**src/rtl/hazard_scoreboard.sv**
```systemverilog
// hazard_scoreboard: per-register countdown hazard unit; define HAZARD_FWD_EN for load-use-only stalling
module hazard_scoreboard #(
    parameter int REG_ADDR_W = 4,
    parameter int PIPE_DEPTH = 3,
    parameter int CNT_W      = 16,
    parameter bit ZERO_REG   = 1'b0
) (
    input  logic                       clk,
    input  logic                       rst,
    input  logic                       id_valid_i,
    input  logic [REG_ADDR_W-1:0]      src1_i,
    input  logic [REG_ADDR_W-1:0]      src2_i,
    input  logic                       is_imm_i,
    input  logic                       st_or_bne_i,
    input  logic [REG_ADDR_W-1:0]      dest_i,
    input  logic                       wb_en_i,
    input  logic                       mem_r_en_i,
    input  logic                       freeze_i,
    input  logic                       flush_i,
    output logic                       stall_o,
    output logic [(1<<REG_ADDR_W)-1:0] pending_o,
    output logic [CNT_W-1:0]           stall_cycles_o
);
    localparam int NUM_REGS = 1 << REG_ADDR_W;
    localparam int CW = $clog2(PIPE_DEPTH + 1);
    localparam logic [CW-1:0] DEPTH = CW'(PIPE_DEPTH);

    logic [CW-1:0]       cnt_q [NUM_REGS];
    logic [CW-1:0]       cnt_d [NUM_REGS];
    logic [NUM_REGS-1:0] ld_q, ld_d;
    logic [CNT_W-1:0]    stall_cycles_q, stall_cycles_d;
    logic                busy1, busy2, issue, dest_ok;

    // hazard detection on the ID-stage sources and issue qualification
    always_comb begin
`ifdef HAZARD_FWD_EN
        busy1 = ld_q[src1_i] && cnt_q[src1_i] == DEPTH;
        busy2 = ld_q[src2_i] && cnt_q[src2_i] == DEPTH;
`else
        busy1 = cnt_q[src1_i] != '0;
        busy2 = cnt_q[src2_i] != '0;
`endif
        busy1 = busy1 && !(ZERO_REG && src1_i == '0);
        busy2 = busy2 && !(ZERO_REG && src2_i == '0) && (!is_imm_i || st_or_bne_i);
        stall_o = id_valid_i && !flush_i && (busy1 || busy2);
        issue = id_valid_i && !stall_o && !flush_i && !freeze_i;
        dest_ok = wb_en_i && !(ZERO_REG && dest_i == '0);
    end

    // countdown update; a fresh producer overrides the decrement of its register
    always_comb begin
        for (int r = 0; r < NUM_REGS; r++) begin
            cnt_d[r] = cnt_q[r];
            ld_d[r] = ld_q[r];
            if (!freeze_i && cnt_q[r] != '0) begin
                cnt_d[r] = cnt_q[r] - CW'(1);
                ld_d[r] = ld_q[r] && cnt_q[r] != CW'(1);
            end
            if (issue && dest_ok && dest_i == REG_ADDR_W'(r)) begin
                cnt_d[r] = DEPTH;
                ld_d[r] = mem_r_en_i;
            end
            pending_o[r] = cnt_q[r] != '0;
        end
        stall_cycles_d = (stall_o && !freeze_i && ~&stall_cycles_q) ? stall_cycles_q + CNT_W'(1) : stall_cycles_q;
        stall_cycles_o = stall_cycles_q;
    end

    // state registers with synchronous reset dropping all in-flight tracking
    always_ff @(posedge clk) begin
        if (rst) begin
            cnt_q <= '{default: '0};
            ld_q <= '0;
            stall_cycles_q <= '0;
        end else begin
            cnt_q <= cnt_d;
            ld_q <= ld_d;
            stall_cycles_q <= stall_cycles_d;
        end
    end
endmodule

```
**config.mk**
```make
export PLATFORM = asap7
export DESIGN_NAME = hazard_scoreboard
export DESIGN_NICKNAME = d
export VERILOG_FILES = /design/src/rtl/hazard_scoreboard.sv
export SDC_FILE = /design/constraint.sdc
export NUM_CORES = 1
export LEC_CHECK = 0
export BUFFER_PORTS_ARGS = -buffer_cell BUFx2_ASAP7_75t_R
export CAP_MARGIN = 30
export CORE_MARGIN = 1
export CORE_UTILIZATION = 30
export CORNER = WC
export CTS_CLUSTER_DIAMETER = 40
export DETAILED_ROUTE_END_ITERATION = 10
export HOLD_SLACK_MARGIN = 15.0
export PLACE_DENSITY = 0.58
export SLEW_MARGIN = 5
export SYNTH_ARGS = -nofsm -noshare
export SYNTH_HDL_FRONTEND = slang
export SYNTH_SLANG_ARGS = --single-unit
```
**constraint.sdc**
```tcl
# times in ps, capacitances in fF
create_clock -name clk -period 680 [get_ports clk]
set_clock_uncertainty 20 [all_clocks]
set_input_delay 68 -clock clk [delete_from_list [all_inputs] [get_ports clk]]
set_output_delay 68 -clock clk [all_outputs]
set_load 3 [all_outputs]
```
==> flow_metrics.env <==
export IMPL_outcome="finished clean"
export IMPL_cp_slowest_cell="DFFHQNx1"
export IMPL_min_from="rst"
export IMPL_crit_path_cell_trace="NAND3x1 -> OA211x2 -> OA211x2 -> OR4x1 -> AO21x1 -> BUFx2 -> AND3x1 -> BUFx2"
export IMPL_clock_fmax_mhz=1510
export IMPL_htree_num_levels=2
export IMPL_synth_distinct_cells=30
export IMPL_gr_total_overflow=0
export IMPL_synth_seq_cells=48
export IMPL_hold_path_class="input port to flip-flop"
export IMPL_critical_path_required_ps=592
export IMPL_p_per_area_nw_per_um2=2460
export IMPL_drt_initial_drc_count=75
export IMPL_drive_gt1_frac=0.319
export IMPL_syn_nets=402
export IMPL_io_pins=54
export IMPL_dr_pass1_iters=4
export IMPL_drv_cap=0
export IMPL_routabilityCongestion=0.558
export IMPL_numCtsBuffers=5
export IMPL_slew_headroom=0.252
export IMPL_vdd_ir_drop_max_uv=849
export IMPL_report_final_setup_viol=0
export IMPL_fin_crit_sh=0.971
export IMPL_worstSetupStartpointType="flip-flop"
export IMPL_path_class="flip-flop to primary output"
export IMPL_crit_path_start="cnt_q[0]$_SDFFE_PP0P_"
export IMPL_ff2ff_path_depth=7
export IMPL_wirelength_um=961
export IMPL_num_vias=3433
export IMPL_use_m4=0.0203
export IMPL_reg2reg_slack_ps=82
export IMPL_area_growth_pct=10.1
export IMPL_start_util=0.309
export IMPL_crit_arrival_ps=572
export IMPL_cts_root_buf="BUFx4"
export IMPL_path_clk_slew_ps=42
export IMPL_grt_busiest_layer="M2"
export IMPL_postCtsSetupBuffers=0
export IMPL_dp_hpwl_um=734
export IMPL_io_buffer_count=52
export IMPL_worstMarginPinSlew_ps=239
export IMPL_nNetsFinal=431
export IMPL_synth_warnings=1
export IMPL_die_width_um=14.2
export IMPL_syn_inst=381
export IMPL_slew_viol_final=0
export IMPL_dieArea_sq_um=201
export IMPL_grt_max_degree=33
export IMPL_period_minus_slack_ps=660
export IMPL_holdPathStages=3
export IMPL_coreArea_sq_um=144
export IMPL_rsz0062_at_grt="false"
export IMPL_netlist_area_sq_um=44.4
export IMPL_critPathMaxStageDelay_ps=127
export IMPL_ant_nets=0
export IMPL_grt_m2_usage=0.144
export IMPL_stdcell_count=499
export IMPL_fp_dieH_um=14.2
export IMPL_grt_usage=0.0594
export IMPL_cts_sinks=48
export IMPL_dp_cells=488
export IMPL_routedWlPerCell_um=1.93
export IMPL_power_leakage_nw=648
export IMPL_clock_latency_ps=84
export IMPL_cts_path_max_buffers=2
export IMPL_r2r_end="stall_cycles_o[10]$_SDFFE_PP0P_"
export IMPL_r2r_start="stall_cycles_o[2]$_SDFFE_PP0P_"
export IMPL_grt_pass1_wl_mm=1.53
export IMPL_finalHoldViolations=0
export IMPL_synth_avg_cell_area_sq_um=0.117
export IMPL_rows=44
export IMPL_ys_seq_area_frac=0.315
export IMPL_grtUsagem3=0.113
export IMPL_grt_pass1_vias=3210
export IMPL_drc=0
export IMPL_setup_tns_final_ps=0
export IMPL_crit_fanout=7
export IMPL_num_antenna_cells=0
export IMPL_hold_path_end="stall_cycles_o[15]$_SDFFE_PP0P_"
export IMPL_via_per_inst=6.88
export IMPL_critical_path_endpoint_type="primary output"
export IMPL_nFillCells=683
export IMPL_cts_tree="done"
[worst max path at each step]
stage	cells after the start	end
after global placement	7	stall_cycles_o[10]$_SDFFE_PP0P_
final	8	stall_o
after floorplan	9	cnt_q[13]$_SDFFE_PP0P_
after CTS	8	stall_o
after detailed placement	7	stall_cycles_o[10]$_SDFFE_PP0P_
after global routing	8	stall_o
[state kept, by name, indices dropped and copies added (netlist names)]
register        cells
stall_cycles_o     16
cnt_q              32
[report_power, final]
group | switching, mW | total (mW) | internal [mW] | leakage [nW]
logic | 0.0104 | 0.0170 | 0.00605 | 513
registers | 0.000182 | 0.0658 | 0.0655 | 121
clock network | 0.0210 | 0.0378 | 0.0169 | 14.5
total | 0.0315 | 0.121 | 0.0884 | 648
[synthesized netlist by cell type, drive strengths merged]
library cell | n | share of area
OR3 | 17 | 0.033
AND3 | 27 | 0.053
AND4 | 3 | 0.0072
INV | 58 | 0.058
OA211 | 25 | 0.066
NOR3 | 1 | 0.0036
AO31 | 2 | 0.010
BUF | 40 | 0.079
NAND2 | 26 | 0.052
OR2 | 8 | 0.016
NAND3 | 9 | 0.032
OR5 | 4 | 0.010
AO32 | 10 | 0.026
OA21 | 12 | 0.028
AOI211 | 5 | 0.020
OR4 | 12 | 0.028
NOR2 | 14 | 0.028
AOI221 | 1 | 0.0046
AOI21 | 3 | 0.0079
OAI21 | 18 | 0.047
DFFHQN | 48 | 0.31
AO21 | 29 | 0.057
AND5 | 1 | 0.0026
AND2 | 8 | 0.016
[placed cells by master, fill, tap and decap left out, drive strengths merged]
cell type,Yosys,layout
AND2,8,8
AND3,27,27
AND4,3,3
AND5,1,1
AO21,29,29
AO31,2,2
AO32,10,10
AOI21,3,3
AOI211,5,5
AOI221,1,1
BUF,40,69
DFFHQN,48,48
INV,58,59
NAND2,26,26
NAND3,9,9
NOR2,14,14
NOR3,1,1
OA21,12,12
OA211,25,25
OAI21,18,18
OR2,8,8
OR3,17,17
OR4,12,12
OR5,4,4
[kinds of logic (layout without fill, tap and decap cells)]
group	count (synthesis)	count (layout)	share of synthesized area
flip-flops	48	48	0.315
AO/OA/AOI/OAI	105	105	0.266
buffers and inverters	98	128	0.136
AND/OR/NAND/NOR	130	130	0.282
[layout make-up]
| class | instances | area [sq um] | area share |
|---|---|---|---|
| clock buffers | 7 | 0.787 | 0.0161 |
| clock inverters | 1 | 0.0729 | 0.00149 |
| inverters | 58 | 2.58 | 0.0527 |
| multi-input cells | 235 | 24.4 | 0.498 |
| flip-flops and latches | 48 | 14.0 | 0.286 |
| well taps | 88 | 2.57 | 0.0524 |
| repair buffers | 62 | 4.55 | 0.0929 |
[repair_timing]
action,in CTS,in global routing
resized for setup,0,1
hold endpoints to repair,5,0
setup endpoints to repair,0,1
hold buffers,3,0
[worst max-delay path, delay by kind of cell (launching register included)]
| kind | cells | cell delay (ps) |
|---|---|---|
| DFF | 1 | 127 |
| buffers and inverters | 2 | 86 |
| AOI/OAI and AO/OA | 3 | 151 |
| and+or+nand+nor | 3 | 124 |
[per-stage QoR]
stage               hold slack, ps   util  instance area (sq um)  power (mW)  setup WS (ps)
CTS                           31.0  0.341                   48.9       0.121           15.0
finish                        32.3  0.341                   48.9       0.121           19.5
global placement              68.3  0.333                   47.9      0.0853           86.2
detailed placement            67.5  0.333                   47.9      0.0855           86.2
global route                  33.2  0.341                   48.9       0.124          0.562
floorplan                     64.3      -                   44.4      0.0831            118
[per-layer routing]
metal,wire (um),vias up
M7,0,-
M4,91,25
M3,443,165
M5,18,0
M1,-,1360
M6,0,0
M2,408,1883
(Power assumes the default switching activity.)
